File: config.mk
export PLATFORM = asap7
export DESIGN_NAME = chest_freq_interp
export DESIGN_NICKNAME = d
export VERILOG_FILES = /design/src/rtl/chest_pkg.sv /design/src/rtl/chest_interp_div3.sv /design/src/rtl/chest_freq_interp.sv
export SDC_FILE = /design/constraint.sdc
export NUM_CORES = 1
export LEC_CHECK = 0
export ABC_CLOCK_PERIOD_IN_PS = 1120
export BUFFER_PORTS_ARGS = -buffer_cell BUFx2_ASAP7_75t_R
export CORE_ASPECT_RATIO = 1.1
export CORE_MARGIN = 1
export CORE_UTILIZATION = 54
export CORNER = BC
export CTS_BUF_LIST = BUFx8_ASAP7_75t_R
export DETAILED_ROUTE_END_ITERATION = 12
export PLACE_DENSITY = 0.76
export SYNTH_ARGS = -nofsm -noshare
export SYNTH_HDL_FRONTEND = slang
export SYNTH_SLANG_ARGS = --single-unit
export TNS_END_PERCENT = 20
File: constraint.sdc
# times in ps, capacitances in fF
create_clock -name clk -period 1120 [get_ports clk]
set_input_delay 112 -clock clk [delete_from_list [all_inputs] [get_ports clk]]
set_output_delay 112 -clock clk [all_outputs]
set_load 1 [all_outputs]
File: src/rtl/chest_pkg.sv
`default_nettype none
// +----------------------------------------------------------------------------+
// | Module      : chest_pkg                                                    |
// | Description : Shared constants, FSM encoding and pilot-ordering tables for |
// |               the NB-IoT frequency-domain channel-estimate interpolator.   |
// | Revision    : 1.0 - initial release                                        |
// +----------------------------------------------------------------------------+
package chest_pkg;

  localparam int NUM_SC        = 12;   // subcarriers per PRB
  localparam int NUM_PILOTS    = 4;    // pilots across both NRS symbols
  localparam int PILOT_SPACING = 3;    // combined pilot grid pitch
  localparam int RECIP3        = 683;  // round(2^11 / 3)
  localparam int RECIP3_SHIFT  = 11;

  typedef enum logic [1:0] {
    ST_IDLE = 2'd0,
    ST_LOAD = 2'd1,
    ST_OUT  = 2'd2
  } state_t;

  // Upstream addresses in ascending subcarrier order; slot i lives in
  // bits [2i+1:2i]. LO covers k0 < 3 (0,2,1,3), HI covers k0 >= 3 (2,0,3,1).
  localparam logic [7:0] ADDR_ORDER_LO = {2'd3, 2'd1, 2'd2, 2'd0};
  localparam logic [7:0] ADDR_ORDER_HI = {2'd1, 2'd3, 2'd0, 2'd2};

  function automatic logic [1:0] sorted_addr(input logic hi, input logic [1:0] slot);
    logic [7:0] tbl;
    tbl = hi ? ADDR_ORDER_HI : ADDR_ORDER_LO;
    return tbl[{slot, 1'b0} +: 2];
  endfunction

endpackage
`default_nettype wire

File: src/rtl/chest_interp_div3.sv
`default_nettype none
// +----------------------------------------------------------------------------+
// | Module      : chest_interp_div3                                            |
// | Description : One rail of the 1/3 - 2/3 frequency interpolator.           |
// |               quot = sat((w_a*a + w_b*b) * RECIP3 >>> RECIP3_SHIFT), with  |
// |               weights (2,1) or (1,2). Floor rounding via arithmetic shift. |
// | Ports       : i_tap_a, i_tap_b - lower / upper pilot (signed WIDTH)        |
// |               i_near_b         - 1: weight 2 on i_tap_b, 0: on i_tap_a     |
// |               o_quot           - interpolated value (signed WIDTH)         |
// | Revision    : 1.0 - initial release                                        |
// +----------------------------------------------------------------------------+
module chest_interp_div3 #(
  parameter int WIDTH        = 17,
  parameter int RECIP3       = 683,
  parameter int RECIP3_SHIFT = 11
) (
  input  logic signed [WIDTH-1:0] i_tap_a,
  input  logic signed [WIDTH-1:0] i_tap_b,
  input  logic                    i_near_b,
  output logic signed [WIDTH-1:0] o_quot
);

  localparam int SUM_W  = WIDTH + 2;              // 3 * full-scale fits
  localparam int PROD_W = SUM_W + RECIP3_SHIFT;

  localparam logic signed [PROD_W-1:0] c_q_max =
    {{(PROD_W-WIDTH+1){1'b0}}, {(WIDTH-1){1'b1}}};
  localparam logic signed [PROD_W-1:0] c_q_min =
    {{(PROD_W-WIDTH+1){1'b1}}, {(WIDTH-1){1'b0}}};

  logic signed [SUM_W-1:0]  w_a;
  logic signed [SUM_W-1:0]  w_b;
  logic signed [SUM_W-1:0]  w_sum;
  logic signed [PROD_W-1:0] w_sum_x;
  logic signed [PROD_W-1:0] w_recip;
  logic signed [PROD_W-1:0] w_prod;
  logic signed [PROD_W-1:0] w_quo;

  assign w_a     = {{2{i_tap_a[WIDTH-1]}}, i_tap_a};
  assign w_b     = {{2{i_tap_b[WIDTH-1]}}, i_tap_b};
  assign w_sum   = i_near_b ? (w_a + (w_b <<< 1)) : ((w_a <<< 1) + w_b);
  assign w_sum_x = {{RECIP3_SHIFT{w_sum[SUM_W-1]}}, w_sum};
  assign w_recip = PROD_W'(RECIP3);
  assign w_prod  = w_sum_x * w_recip;
  assign w_quo   = w_prod >>> RECIP3_SHIFT;

  // RECIP3 is slightly above 1/3, so near full scale the quotient can step
  // just past the WIDTH range; clamp instead of letting it wrap.
  always_comb begin
    if (w_quo > c_q_max) begin
      o_quot = c_q_max[WIDTH-1:0];
    end else if (w_quo < c_q_min) begin
      o_quot = c_q_min[WIDTH-1:0];
    end else begin
      o_quot = w_quo[WIDTH-1:0];
    end
  end

endmodule
`default_nettype wire

File: src/rtl/chest_freq_interp.sv
`default_nettype none
// +----------------------------------------------------------------------------+
// | Module      : chest_freq_interp                                            |
// | Description : Reads the 4 NRS pilot estimates in subcarrier order and      |
// |               streams 12 linearly interpolated channel estimates.         |
// | Ports       : clk, rst      - clock, async active-high reset              |
// |               start         - frame request (ignored unless idle)         |
// |               nrs_shift     - NRS frequency shift, reduced mod 6           |
// |               rd_addr       - pilot memory read address (registered)      |
// |               est_r, est_i  - pilot read data, combinational of rd_addr   |
// |               h_r,h_i,h_sc  - interpolated estimate and its subcarrier    |
// |               h_valid       - output sample strobe                        |
// |               busy, done    - frame in progress / last-sample pulse       |
// | Revision    : 1.0 - initial release                                        |
// +----------------------------------------------------------------------------+
module chest_freq_interp import chest_pkg::*; #(
  parameter int WIDTH        = 17,
  parameter int NUM_SC       = chest_pkg::NUM_SC,
  parameter int RECIP3       = chest_pkg::RECIP3,
  parameter int RECIP3_SHIFT = chest_pkg::RECIP3_SHIFT
) (
  input  logic                    clk,
  input  logic                    rst,
  input  logic                    start,
  input  logic [2:0]              nrs_shift,
  output logic [1:0]              rd_addr,
  input  logic signed [WIDTH-1:0] est_r,
  input  logic signed [WIDTH-1:0] est_i,
  output logic signed [WIDTH-1:0] h_r,
  output logic signed [WIDTH-1:0] h_i,
  output logic [3:0]              h_sc,
  output logic                    h_valid,
  output logic                    busy,
  output logic                    done
);

  state_t                  r_state;
  logic [1:0]              r_cnt;
  logic [3:0]              r_sc;
  logic                    r_hi;    // k0 >= 3: symbol-6 pilot comes first
  logic [1:0]              r_p;     // first combined pilot position
  logic signed [WIDTH-1:0] r_pr [NUM_PILOTS];
  logic signed [WIDTH-1:0] r_pi [NUM_PILOTS];

  logic [2:0]              w_k0;
  logic                    w_hi;
  logic [1:0]              w_p;
  logic [3:0]              w_d;
  logic [1:0]              w_m;
  logic [1:0]              w_r;
  logic [1:0]              w_idx_a;
  logic [1:0]              w_idx_b;
  logic                    w_pass;
  logic                    w_near_b;
  logic signed [WIDTH-1:0] w_q_r;
  logic signed [WIDTH-1:0] w_q_i;

  // Shift decode from the live input; only used on the accepting edge.
  always_comb begin
    w_k0 = (nrs_shift >= 3'd6) ? (nrs_shift - 3'd6) : nrs_shift;
    w_hi = (w_k0 >= 3'd3);
    w_p  = w_hi ? 2'(w_k0 - 3'd3) : w_k0[1:0];
  end

  // Locate subcarrier r_sc on the pilot grid p + 3m. Outside the pilot span
  // the nearest edge pilot is held; on a pilot it is passed through exactly.
  always_comb begin
    w_d      = r_sc - {2'b00, r_p};
    w_m      = 2'(w_d / 4'(PILOT_SPACING));
    w_r      = 2'(w_d % 4'(PILOT_SPACING));
    w_idx_a  = w_m;
    w_idx_b  = w_m + 2'd1;
    w_pass   = (w_r == 2'd0);
    w_near_b = (w_r == 2'd2);
    if (r_sc < {2'b00, r_p}) begin
      w_idx_a = 2'd0;
      w_pass  = 1'b1;
    end else if (w_d > 4'((NUM_PILOTS - 1) * PILOT_SPACING)) begin
      w_idx_a = 2'(NUM_PILOTS - 1);
      w_pass  = 1'b1;
    end
  end

  chest_interp_div3 #(
    .WIDTH        (WIDTH),
    .RECIP3       (RECIP3),
    .RECIP3_SHIFT (RECIP3_SHIFT)
  ) u_div3_r (
    .i_tap_a  (r_pr[w_idx_a]),
    .i_tap_b  (r_pr[w_idx_b]),
    .i_near_b (w_near_b),
    .o_quot   (w_q_r)
  );

  chest_interp_div3 #(
    .WIDTH        (WIDTH),
    .RECIP3       (RECIP3),
    .RECIP3_SHIFT (RECIP3_SHIFT)
  ) u_div3_i (
    .i_tap_a  (r_pi[w_idx_a]),
    .i_tap_b  (r_pi[w_idx_b]),
    .i_near_b (w_near_b),
    .o_quot   (w_q_i)
  );

  always_ff @(posedge clk or posedge rst) begin
    if (rst) begin
      r_state <= ST_IDLE;
      r_cnt   <= 2'd0;
      r_sc    <= 4'd0;
      r_hi    <= 1'b0;
      r_p     <= 2'd0;
      rd_addr <= 2'd0;
      h_r     <= '0;
      h_i     <= '0;
      h_sc    <= 4'd0;
      h_valid <= 1'b0;
      busy    <= 1'b0;
      done    <= 1'b0;
      for (int i = 0; i < NUM_PILOTS; i++) begin
        r_pr[i] <= '0;
        r_pi[i] <= '0;
      end
    end else begin
      case (r_state)
        ST_IDLE: begin
          // Idle also covers the cycle after the last sample, so a start
          // there chains frames with a single-cycle gap.
          h_valid <= 1'b0;
          done    <= 1'b0;
          busy    <= start;
          if (start) begin
            r_state <= ST_LOAD;
            r_hi    <= w_hi;
            r_p     <= w_p;
            r_cnt   <= 2'd0;
            rd_addr <= sorted_addr(w_hi, 2'd0);
          end
        end
        ST_LOAD: begin
          r_pr[r_cnt] <= est_r;
          r_pi[r_cnt] <= est_i;
          if (r_cnt == 2'(NUM_PILOTS - 1)) begin
            r_state <= ST_OUT;
            r_sc    <= 4'd0;
          end else begin
            r_cnt   <= r_cnt + 2'd1;
            rd_addr <= sorted_addr(r_hi, r_cnt + 2'd1);
          end
        end
        ST_OUT: begin
          h_r     <= w_pass ? r_pr[w_idx_a] : w_q_r;
          h_i     <= w_pass ? r_pi[w_idx_a] : w_q_i;
          h_sc    <= r_sc;
          h_valid <= 1'b1;
          if (r_sc == 4'(NUM_SC - 1)) begin
            done    <= 1'b1;
            r_state <= ST_IDLE;
          end else begin
            r_sc <= r_sc + 4'd1;
          end
        end
        default: begin
          r_state <= ST_IDLE;
        end
      endcase
    end
  end

endmodule
`default_nettype wire

# After elaboration in Yosys (flattened, before gate mapping)
# Index checks and enable logic that the tools add are counted.
# word_totals
reg_bits,190
latch_bits,0
mem_bits_rw,0
mem_bits_ro,0
inputBits,40
out_inout_bits,43
n_memories,0
# classes
addsub,10
n_mul,2
div_mod_pow,2
n_lt_le_gt_ge,12
eq_ne,10
n_shift,1
n_mux,48
bitwise_logic,3
reduce_logical,11
# ops
cell,n
2-to-1 mux 17 bit,15
binary-select mux 17 bit (select 2 bit),4
bitwise mux 68 bit,2
multiplier 19 x 11 -> 30 bit (second input constant),2
adder 17 x 18 -> 19 bit,2
adder 18 x 17 -> 19 bit,2
greater-than comparator 19 x 17 -> 1 bit (second input constant),2
< comparator 19 x 17 -> 1 bit (second input constant),2
2-to-1 mux 19 bit,2
demux 17 bit (select 2 bit),1
2-to-1 mux 2 bit,11
greater-or-equal comparator 3 bit (second input constant),4
inequality test 2 bit (second input constant),5
NOT 2 -> 3 bit,3
AND reduction 3 bit,3
2-to-1 mux 4 bit,2
2-to-1 mux 8 bit,1
one-hot mux 2 bit (2 select lines),2
one-hot mux 4 bit (2 select lines),1
indexed part select 8 x 4 -> 2 bit,1
equality test 2 bit (second input constant),3
one-hot mux 2 bit (3 select lines),1
nonzero test 2 bit,3
adder 2 x 1 -> 2 bit (second input constant),2
other kinds (18),23

# Logic depth before layout (Yosys ltp)
# Gate-level depths: netlist of the first run.
# logic_depth
ltp_word,15
mapped_depth,51

# By module
# A second synthesis of the first run with hierarchy kept.
# hier_totals
cells_unflattened,2743
hier_area_um2,334.451
# by_module_without_submodules
mod,instances,cells_each,area_each_um2,seq_area_each_um2
chest_interp_div3,2,750,84.870,0.000
chest_freq_interp,1,1243,164.710,71.646

# Least setup slack after synthesis of the first run
# OpenSTA, ideal clock, no wires.
# synth_timing
path_type,reg2reg
start,reg r_p[0]
end,reg h_r[15]
setup_ps,5.7
t_arrival_ps,1124.8
setup_slack_ps,-10.5
path_stages_with_launch,48
n_path_buf,5
period_less_slack_ps,1130.5
cell_sequence,DFFASRHQNx1 -> INVx1 -> NAND2x1 -> FAx1 -> BUFx2 -> BUFx2 -> OA22x2 -> OAI21x1 -> BUFx2 -> BUFx2 -> OR3x1 -> AOI21x1 -> FAx1 -> AO31x2 -> AOI221x1 -> AO32x1 -> OR3x1 -> XNOR2x2 -> [12 not listed] -> OR2x2 -> FAx1 -> INVx1 -> MAJx2 -> MAJx2 -> MAJx2 -> OA221x2 -> OA222x2 -> OA21x2 -> MAJx2 -> MAJx2 -> MAJx2 -> MAJx2 -> MAJx2 -> MAJx2 -> XNOR2x2 -> OA211x2 -> AO221x2
# synth_between
elab_chain_len,15
elab_cells_between_ends,29
# synth_lines
item,line_no,text
start: declaration,chest_freq_interp.sv:41,logic [1:0] r_p;
start signal: assignment,chest_freq_interp.sv:135,r_p <= w_p;
branches (longest 14 deep; another with multiplier 19 x 11 -> 30 bit),-,
2-to-1 mux 17 bit *,chest_freq_interp.sv:152,h_r <= w_pass ? r_pr[w_idx_a] : w_q_r;
end signal: assignment,chest_freq_interp.sv:152,
end: declaration,chest_freq_interp.sv:29,"output logic signed [WIDTH-1:0] h_r,"
# Mark *: on every way between the ends. The select of a mux whose other input is x is not followed.
# A chain may end at the register's enable or synchronous reset.

# Worst setup path in the final report of the first run
# Same ends and word-level chain as after synthesis.

==> parameters.txt, run 1 <==
Parameter                              Value

Setup path
  Critical path startpoint category    flip-flop
  Data arrival time of the critical path    1152 ps
  Cell type of the slowest stage on the worst timing path    FAx1
  Required time worst endpoint    1168 ps
  Dominant delay contributor by cell family on the critical path    adder cells
  Most used cell along the critical path    MAJx2
  Worst Setup Path Type    reg2reg
  CP Buf/Inv Count    6
  Longest individual stage delay on the worst path    58 ps
  Worst setup path start    r_p[0]
  Highest fanout seen on the critical path    7
  R2R setup slack    17 ps
  Setup crit end kind    flip-flop
  Startpoint of the lowest-slack register-to-register path    r_p[0]

Floorplan
  Area of the placeable core    642 µm²
  Overall die area    754 µm²
  Boundary Pins    83
  Horizontal die dimension    26.3 µm
  Initial Utilization    54.6%
  Floorplan row count    98
  Die Y    28.7 µm

STA
  Final max-slew violation count    0
  Total Negative Setup Slacks    0 ps
  Share of the cycle needed by the critical path after routing    98.5%
  Hold Vio Cnt, Final    0
  Final worst setup slack    16.5 ps
  Final setup skew    9.55 ps
  Final setup violation count    0
  Peak Freq    906 MHz
  Worst-case headroom to the max-slew limit    16.6%
  Actual slew at the worst max-slew pin    267 ps
  Min Clock Period, post-route    1103 ps
  Setup repair after global routing missed its margin    true

Clocking
  Clock transition at the registers of the reported paths    16 ps
  Clock latency reported for the late side of the worst-skew pair    59 ps
  CTS Sinks    189
  CTS tree    done
  CTS H-tree lvls    4
  CTS Buf Count    17
  Bufs on Longest Clock Path    2
  Clk Tree Root Cell    BUFx8

Flow run
  Max-cap violations    0

Synth
  Commonest register cell after synthesis    DFFASRHQNx1
  Synthesis-stage register bit count    189
  Sequential area share after synthesis    20.5%
  Mapped cell area    350 µm²
  Library cell occupying the most area in the post-synthesis netlist    DFFASRHQNx1
  Combinational family with the most area after synthesis    compound AO/OA/AOI/OAI gates
  Top-area cell type share of the netlist area    20.5%
  Async set-or-reset flop fraction in the synthesized netlist    100%
  Fraction of the mapped netlist area in compound gates    27.9%
  Count of cell types in the netlist    55
  Synth Warn #    1
  Post-synthesis simple-gate area fraction    21.7%
  Area contributors post-synth    DFFASRHQNx1 20%, OA21x2 9.3%, XNOR2x2 8.5%
  Gate Count Post-Synth    2762
  Post-Syn Area per Cell    0.127 µm²
  Share of the synthesized netlist area taken by xor and xnor gates    11.6%
  Post-synthesis share of cell area spent on full adders, half adders and majority gates    10.9%

Cells and area
  Multi-input gate area    252 µm²
  Register cell area after layout    71.6 µm²
  Most common cell after layout, fill and taps aside    OA21x2
  Number of fill cells    3245
  Cell Count, Final, Fillers Out    3216
  P&R area growth vs syn    7.10%
  Most frequent cells in the layout    319 x OA21x2, 257 x INVx1, 212 x NAND2x1, 189 x DFFASRHQNx1, 189 x TIEHIx1
  Fraction of layout cells with a size suffix above 1    43.1%
  Utilization after layout    58.4%
  Number of inserted diodes    0
  Number of nets in the finished design    3191

Route
  Number of DRC markers after the initial detailed-route iteration    689
  Antenna-violating nets left    0
  Final routed wire length divided by cell count    2.42 µm
  Number of vias per cell after detailed routing    8.18
  Vias after detailed routing    26296
  Number of remaining DRC errors    0
  Number of optimization iterations in the first detailed-route pass    4
  Total wirelength of the detailed-routed design    7.80 mm

Place
  Detailed-placement wirelength estimate    6.12 mm
  Count of port buffers added during placement    82
  Place WS    -97.3 ps
  Inst Count DP    3116
  Final estimated routing congestion in global placement    0.613

Global routing
  Largest net degree at the start of global routing    88
  Global-route wire length before repair    12.2 mm
  Combined global-route utilization of all metal layers    12.3%
  Vias in the first global route    23489
  Remaining global-route overflow    0

Min path
  Type of the most critical hold path    reg2reg
  Hold path start    h_r[16]

Outcome
  Outcome    finished clean
==> cells in the mapped netlist (7+ instances only) <==
master       count
OAI21x1         50
AND4x1          19
OR3x1          108
AO221x2         11
AO211x2          9
BUFx3           10
BUFx6f          13
NOR2x1          83
AOI211x1        27
AO221x1         45
OR4x1           10
OR2x2           84
AO21x1         163
INVx1          260
AO22x1          17
XOR2x2          65
AND2x2         157
OA21x2         319
DFFASRHQNx1    189
AO33x2           7
AO31x2          16
AOI221x1        15
NOR3x1          14
MAJx2           67
OA33x2          10
FAx1           144
OA211x2         63
AO32x1           7
NAND2x1        215
AOI21x1         40
AND3x1         113
NAND3x1         13
BUFx2          158
XNOR2x2        185
==> metal layers <==
layer	routed length, µm	up-vias	track usage, %	part of all wire, %
M7	14	-	0.530	0.18
M6	10	4	0.437	0.13
M5	108	4	1.73	1.4
M4	950	114	2.53	12
M3	3920	1833	25.2	50
M2	2790	14876	29.8	36
M1	-	9465	-	-
==> state kept, by name, summed over array words and instances, names as in the netlist <==
register	flops
r_state	2
r_sc	4
h_i	17
r_p	2
h_valid	1
r_hi	1
r_pi	68
r_cnt	1
rd_addr	2
done	1
h_r	17
busy	1
r_pr	68
h_sc	4
==> layout make-up <==
| class | count | area share, % |
|---|---|---|
| Sequential cell | 189 | 19.1 |
| Inverter | 264 | 3.11 |
| Clock buffer | 20 | 0.933 |
| Clock inverter | 12 | 0.630 |
| Timing Repair Buffer | 222 | 5.20 |
| Tie cell | 189 | 2.20 |
| Multi-Input combinational cell | 2124 | 67.3 |
| Tap cell | 196 | 1.52 |
==> per-stage QoR <==
stage	area [µm²]	hold slack, ps
floorplan	358	38.0
global placement	362	39.7
detailed placement	362	41.0
CTS	368	41.3
global route	375	42.3
finish	375	40.3
==> cell families after synthesis <==
group	Yosys count
compound gates	832
xor+xnor	252
fa+ha+maj	211
buf+inv	448
flops	189
other cells	1
simple gates	829
==> path summary, 6_finish.rpt <==
path | endpoint | cells after the start
setup / recovery | h_r[15] | 45
hold / removal | h_r[16] | 1
setup reg to reg | h_r[15] | 45
hold reg to reg | h_r[16] | 1
max in group asynchronous | h_r[0] | 3
min in group asynchronous | h_valid | 2
==> repair_timing <==
action	CTS	global route
setup buffers	5	62
hold buffers	0	0
pin swaps	9	45
gates resized for setup	2	22
cloned	0	1
endpoints found under the hold margin	0	0
setup endpoints to repair	32	7
==> worst reg2reg max path: cells and delay by family (launching register included) <==
kind,cells,stage delay [ps]
AO/OA/AOI/OAI,13,289
flip-flops,1,44
adder cells (fa/ha/maj),15,436
XOR/XNOR,3,66
buffers and inverters,6,90
AND/OR/NAND/NOR,8,171
Power of run 1 is not shown: default switching activity piles up to over one toggle a cycle in this logic, so the estimate is an artifact.
==> run 2: changes to the inputs <==
==> constraint.sdc (replaced) <==
# times in ps, capacitances in fF
create_clock -name clk -period 1120 [get_ports clk]
set_input_delay 0 -clock clk [delete_from_list [all_inputs] [get_ports clk]]
set_output_delay 0 -clock clk [all_outputs]
set_load 1 [all_outputs]
==> run 2 against run 1 <==
Against the previous run: maximum frequency grew 0.13%; register-to-register slack is essentially flat; clock-buffer cell count is the same; sequential cell count is the same; non-clock buffer count grew 190; utilization grew 2.2 points; first-iteration DRC count grew 9.1%; via count grew 3.8%; cell area grew 3.7%; hold slack lost 38 ps.
==> parameters.txt, run 2 (synthesis gave the netlist of run 1 again) <==
Parameter                              Value

Cells and area
  Most frequent cells in the layout    319 x OA21x2, 271 x BUFx2, 257 x INVx1, 212 x NAND2x1
  Top flop regs    r_pi: 68 flops, r_pr: 68 flops
  Design area    389 µm² (+3.7%)
  P&R area growth vs syn    11.1%
  Number of inserted diodes    0 (unchanged)
  Number of nets in the finished design    3381 (+6.0%)
  Most common cell after layout, fill and taps aside    OA21x2
  Fraction of layout cells with a size suffix above 1    46.4% (+3.4 points)

Floorplan
  Boundary Pins    83 (unchanged)
  Area of the placeable core    642 µm² (unchanged)
  Floorplan row count    98 (unchanged)
  Overall die area    754 µm² (unchanged)
  Horizontal die dimension    26.3 µm (unchanged)
  Die Y    28.7 µm (unchanged)
  Initial Utilization    54.6% (unchanged)

Setup path
  Setup crit end kind    flip-flop
  Critical path startpoint category    flip-flop
  Most used cell along the critical path    MAJx2
  Longest individual stage delay on the worst path    59 ps (about the same)
  CP Buf/Inv Count    6 (unchanged)
  Required time worst endpoint    1168 ps (about the same)
  Cell type of the slowest stage on the worst timing path    FAx1
  Dominant delay contributor by cell family on the critical path    adder cells
  Worst Setup Path Type    reg2reg
  Data arrival time of the critical path    1150 ps (-2 ps)
  Highest fanout seen on the critical path    7 (unchanged)

Clocking
  Bufs on Longest Clock Path    2 (unchanged)
  Clock transition at the registers of the reported paths    18 ps (+2 ps)
  CTS H-tree lvls    4 (unchanged)
  CTS tree    done
  Clock latency reported for the late side of the worst-skew pair    60 ps (about the same)
  Clk Tree Root Cell    BUFx8
  CTS Buf Count    17 (unchanged)
  CTS Sinks    189 (unchanged)

Place
  Count of port buffers added during placement    82 (unchanged)
  Detailed-placement wirelength estimate    6.12 mm (unchanged)
  Total placed instance area    362 µm² (unchanged)
  Final estimated routing congestion in global placement    0.613 (unchanged)

STA
  Setup repair after global routing missed its margin    true
  Worst-case headroom to the max-slew limit    19.8% (+3.3 points)
  Actual slew at the worst max-slew pin    257 ps (-10.5 ps)
  Peak Freq    907 MHz (+0.13%)
  Share of the cycle needed by the critical path after routing    98.4% (-0.13 points)
  Final setup skew    11.0 ps (+1.42 ps)
  Min Clock Period, post-route    1102 ps (-1.48 ps)
  Hold Vio Cnt, Final    0 (unchanged)
  Final setup violation count    0 (unchanged)
  Final max-slew violation count    0 (unchanged)

Flow run
  Max-cap violations    0 (unchanged)

Route
  Total wirelength of the detailed-routed design    8.01 mm (+2.7%)
  Number of vias per cell after detailed routing    8.02 (-2.0%)
  Number of DRC markers after the initial detailed-route iteration    752 (+9.1%)
  Final routed wire length divided by cell count    2.35 µm (-3.1%)
  Number of optimization iterations in the first detailed-route pass    4 (unchanged)
  Number of remaining DRC errors    0 (unchanged)
  Antenna-violating nets left    0 (unchanged)
  Vias after detailed routing    27300 (+3.8%)

Outcome
  Outcome    finished clean

Global routing
  Vias in the first global route    24398 (+3.9%)
  Largest net degree at the start of global routing    88 (unchanged)
  Combined global-route utilization of all metal layers    12.6% (+0.31 points)
  Remaining global-route overflow    0 (unchanged)
  Global-route wire length before repair    12.6 mm (+2.8%)

Min path
  Type of the most critical hold path    in2async
[run 2: cell count changes in the layout (fill, tap and decap cells not counted), sizes merged]
| cell | before | now |
|---|---|---|
| BUF | 242 | 432 |
[run 2: what timing repair did]
item	CTS	global route
gates resized for setup	2	22
endpoints found under the setup margin	32	7
gates cloned	0	1
setup buffers	5	63
hold endpoints to repair	228	5
hold buffers	188	1
pin swaps	9	45
[run 2: final timing paths]
path | start | end | slack, ps | cells after the start
min | rst | h_valid | 2 | 5
min reg2reg | h_r[16] | h_r[16] | 40 | 1
max | r_p[0] | h_r[15] | 18 | 45
max in group asynchronous | rst | h_r[0] | 919 | 6
max reg2reg | r_p[0] | h_r[15] | 18 | 45
min in group clk | est_r[6] | r_pr[57] | 5 | 6
[run 2: per-layer routing]
layer | GRT usage, % | vias up | wire length (µm)
M1 | - | 9844 | -
M2 | 30.0 | 15303 | 2800
M5 | 1.76 | 2 | 117
M7 | 0.530 | - | 13
M6 | 0.437 | 2 | 10
M4 | 2.44 | 124 | 979
M3 | 26.4 | 2025 | 4090
[run 2: worst register-to-register path: cells and delay by family, from the launching register on]
| kind | cells | stage delay, ps |
|---|---|---|
| compound gates | 13 | 289 |
| buf+inv | 6 | 90 |
| xor+xnor | 3 | 65 |
| flops | 1 | 44 |
| fa+ha+maj | 15 | 435 |
| simple gates | 8 | 170 |
[run 2: final cells by class]
class                      instances  area (µm²)
multi-input combinational       2124         252
timing repair buffer             412        33.4
clock inverter                    12        2.36
tap                              196        5.72
clock buffer                      20        3.50
fill                            3192         253
sequential                       189        71.6
tie                              189        8.27
inverter                         264        11.7
[run 2: metrics by stage]
step                      TNS, ps  cells  hold slack, ps  util [%]  setup slack [ps]
after floorplan                 0   2950            4.88         -             0.150
after global placement       -441   3116            19.9      56.4             -78.4
after detailed placement     -699   3116            20.0      56.4             -97.3
after CTS                   -4.35   3341            1.23      59.6             -4.35
after global routing        -14.6   3406            3.72      60.6             -9.53
final                           0   3406            1.91      60.6              18.0
Power of run 2 is left out for the same reason.
==> run 3: changes to the inputs <==
--- a/config.mk
+++ b/config.mk
@@ -13,7 +13,7 @@
 export CORNER = BC
 export CTS_BUF_LIST = BUFx8_ASAP7_75t_R
 export DETAILED_ROUTE_END_ITERATION = 12
-export PLACE_DENSITY = 0.76
+export PLACE_DENSITY_LB_ADDON = 0.1
 export SYNTH_ARGS = -nofsm -noshare
 export SYNTH_HDL_FRONTEND = slang
 export SYNTH_SLANG_ARGS = --single-unit
==> run 3 against run 2 <==
Against the previous run: clock skew fell by 2.1 ps; clock-buffer cell count is 3 lower; sequential cell count is the same; utilization rose by 0.21 points; worst setup slack improved by 2.4 ps; register-to-register slack improved by 2 ps; non-clock buffer count rose by 20; critical path type unchanged; critical endpoint unchanged.
==> parameters.txt, run 3 (synthesis gave the netlist of run 1 again) <==
Parameter                              Value

Route
  WL M2    3.16 mm (+13%)
  Total wirelength of the detailed-routed design    8.15 mm (+1.8%)
  Number of optimization iterations in the first detailed-route pass    4 (unchanged)
  Antenna-violating nets left    0 (unchanged)
  Number of remaining DRC errors    0 (unchanged)
  M4 routed WL    845 µm (-14%)
  Routed M3 length    4.06 mm (-0.56%)
  Final routed wire length divided by cell count    2.38 µm (+1.3%)
  Top layer used by detailed routing    M5
  Vias after detailed routing    27012 (-1.1%)
  Number of DRC markers after the initial detailed-route iteration    772 (+2.7%)
  Number of vias per cell after detailed routing    7.89 (-1.6%)

STA
  Final max-slew violation count    0 (unchanged)
  Share of the cycle needed by the critical path after routing    98.2% (-0.21 points)
  Peak Freq    909 MHz (+0.22%)
  Total Negative Setup Slacks    0 ps (unchanged)
  Actual slew at the worst max-slew pin    224 ps (-32.4 ps)
  Final setup violation count    0 (unchanged)
  Min Clock Period, post-route    1100 ps (-2.40 ps)
  Hold Vio Cnt, Final    0 (unchanged)
  Worst-case headroom to the max-slew limit    30.0% (+10 points)
  Final setup skew    8.88 ps (-2.09 ps)
  Setup repair after global routing missed its margin    true

Cells and area
  Most frequent cells in the layout    319 x OA21x2, 273 x BUFx2, 256 x INVx1, 212 x NAND2x1
  Number of nets in the finished design    3402 (+0.62%)
  Design area    390 µm² (+0.35%)
  Number of inserted diodes    0 (unchanged)
  Fraction of layout cells with a size suffix above 1    46.9% (+0.45 points)
  Top flop regs    r_pi: 68 flops, r_pr: 68 flops
  P&R area growth vs syn    11.5%
  Most common cell after layout, fill and taps aside    OA21x2
  Cell Count, Final, Fillers Out    3424 (+0.53%)
  Utilization after layout    60.8% (+0.21 points)

Setup path
  Cell type of the slowest stage on the worst timing path    FAx1
  Data arrival time of the critical path    1147 ps (-3 ps)
  Startpoint of the lowest-slack register-to-register path    r_p[0]
  Highest fanout seen on the critical path    8 (+1)
  Worst setup path start    r_p[0]
  Most used cell along the critical path    MAJx2
  Required time worst endpoint    1167 ps (about the same)
  Setup crit end kind    flip-flop
  Critical path startpoint category    flip-flop
  Worst Setup Path Type    reg2reg
  Longest individual stage delay on the worst path    55 ps (-4 ps)

Floorplan
  Horizontal die dimension    26.3 µm (unchanged)
  Overall die area    754 µm² (unchanged)
  Boundary Pins    83 (unchanged)
  Area of the placeable core    642 µm² (unchanged)
  Initial Utilization    54.6% (unchanged)
  Die Y    28.7 µm (unchanged)
  Floorplan row count    98 (unchanged)

Clocking
  CTS tree    done
  Clock transition at the registers of the reported paths    21 ps (+3 ps)
  CTS Buf Count    17 (unchanged)
  CTS Sinks    189 (unchanged)
  CTS H-tree lvls    4 (unchanged)
  Bufs on Longest Clock Path    2 (unchanged)
  Clk Tree Root Cell    BUFx8
  Clock latency reported for the late side of the worst-skew pair    58 ps (-2 ps)

Place
  Total placed instance area    364 µm² (+0.60%)
  Detailed-placement wirelength estimate    6.29 mm (+2.7%)
  Inst Count DP    3141 (+0.80%)
  Count of port buffers added during placement    82 (unchanged)
  Final estimated routing congestion in global placement    0.601 (-1.9%)

Global routing
  Global-route wire length before repair    12.7 mm (+0.68%)
  Largest net degree at the start of global routing    106 (+20%)
  Combined global-route utilization of all metal layers    12.8% (+0.19 points)
  Remaining global-route overflow    0 (unchanged)
  Vias in the first global route    23952 (-1.8%)

Flow run
  Max-cap violations    0 (unchanged)

Min path
  Type of the most critical hold path    in2reg
  Hold path start    est_r[16]

Outcome
  Outcome    finished clean
[run 3: cell count changes in the layout (fill, tap and decap cells not counted), sizes merged]
cell / previous run / this run
CKINVDC: 5 / 4
NAND2: 218 / 219
INV: 271 / 272
BUF: 432 / 449
[run 3: worst paths after layout]
check                            to  slack [ps]  depth (start not counted)
min in group asynchronous   h_sc[3]          10                          7
min reg2reg                 h_sc[0]          40                          1
min                        r_pr[16]           6                          6
max reg2reg                 h_r[15]          20                         47
max in group asynchronous   h_r[16]        1025                          7
max                         h_r[15]          20                         47
[run 3: critical path: cells and delay by family (launching register included)]
kind | cells | cell delay [ps]
and+or+nand+nor | 11 | 222
xor gates and xnor gates | 2 | 40
adders and majority gates | 14 | 390
AOI/OAI and AO/OA | 11 | 244
buffers and inverters | 9 | 137
DFF | 1 | 45
[run 3: area by class of cell]
cell class	count	area, µm²
tap	196	5.72
clock inverter	12	2.11
fill	3456	251
multi-input combinational	2125	253
tie	189	8.27
inverter	264	11.7
clock buffer	17	2.97
sequential	189	71.6
timing repair buffer	432	35.1
[run 3: metal layers]
layer  GRT usage [%]  vias up
M6                 0        0
M3              25.8     1672
M4              2.65      104
M2              32.4    15351
M1                 -     9885
M7                 0        -
M5              1.53        0
[run 3: stage by stage]
step / hold WS [ps] / setup slack, ps
floorplan: 4.88 / 0.150
global placement: 20.0 / -24.4
detailed placement: 20.2 / -39.3
CTS: 1.27 / 2.88
global route: 1.80 / -9.86
finish: 5.76 / 20.4
[run 3: timing repair]
item / CTS / global route
endpoints found under the hold margin: 191 / 0
endpoints found under the setup margin: 18 / 16
pin swaps: 3 / 66
hold buffers: 191 / 0
cloned: 0 / 3
resized for setup: 0 / 34
setup buffers: 6 / 54
Power of run 3 is left out for the same reason.
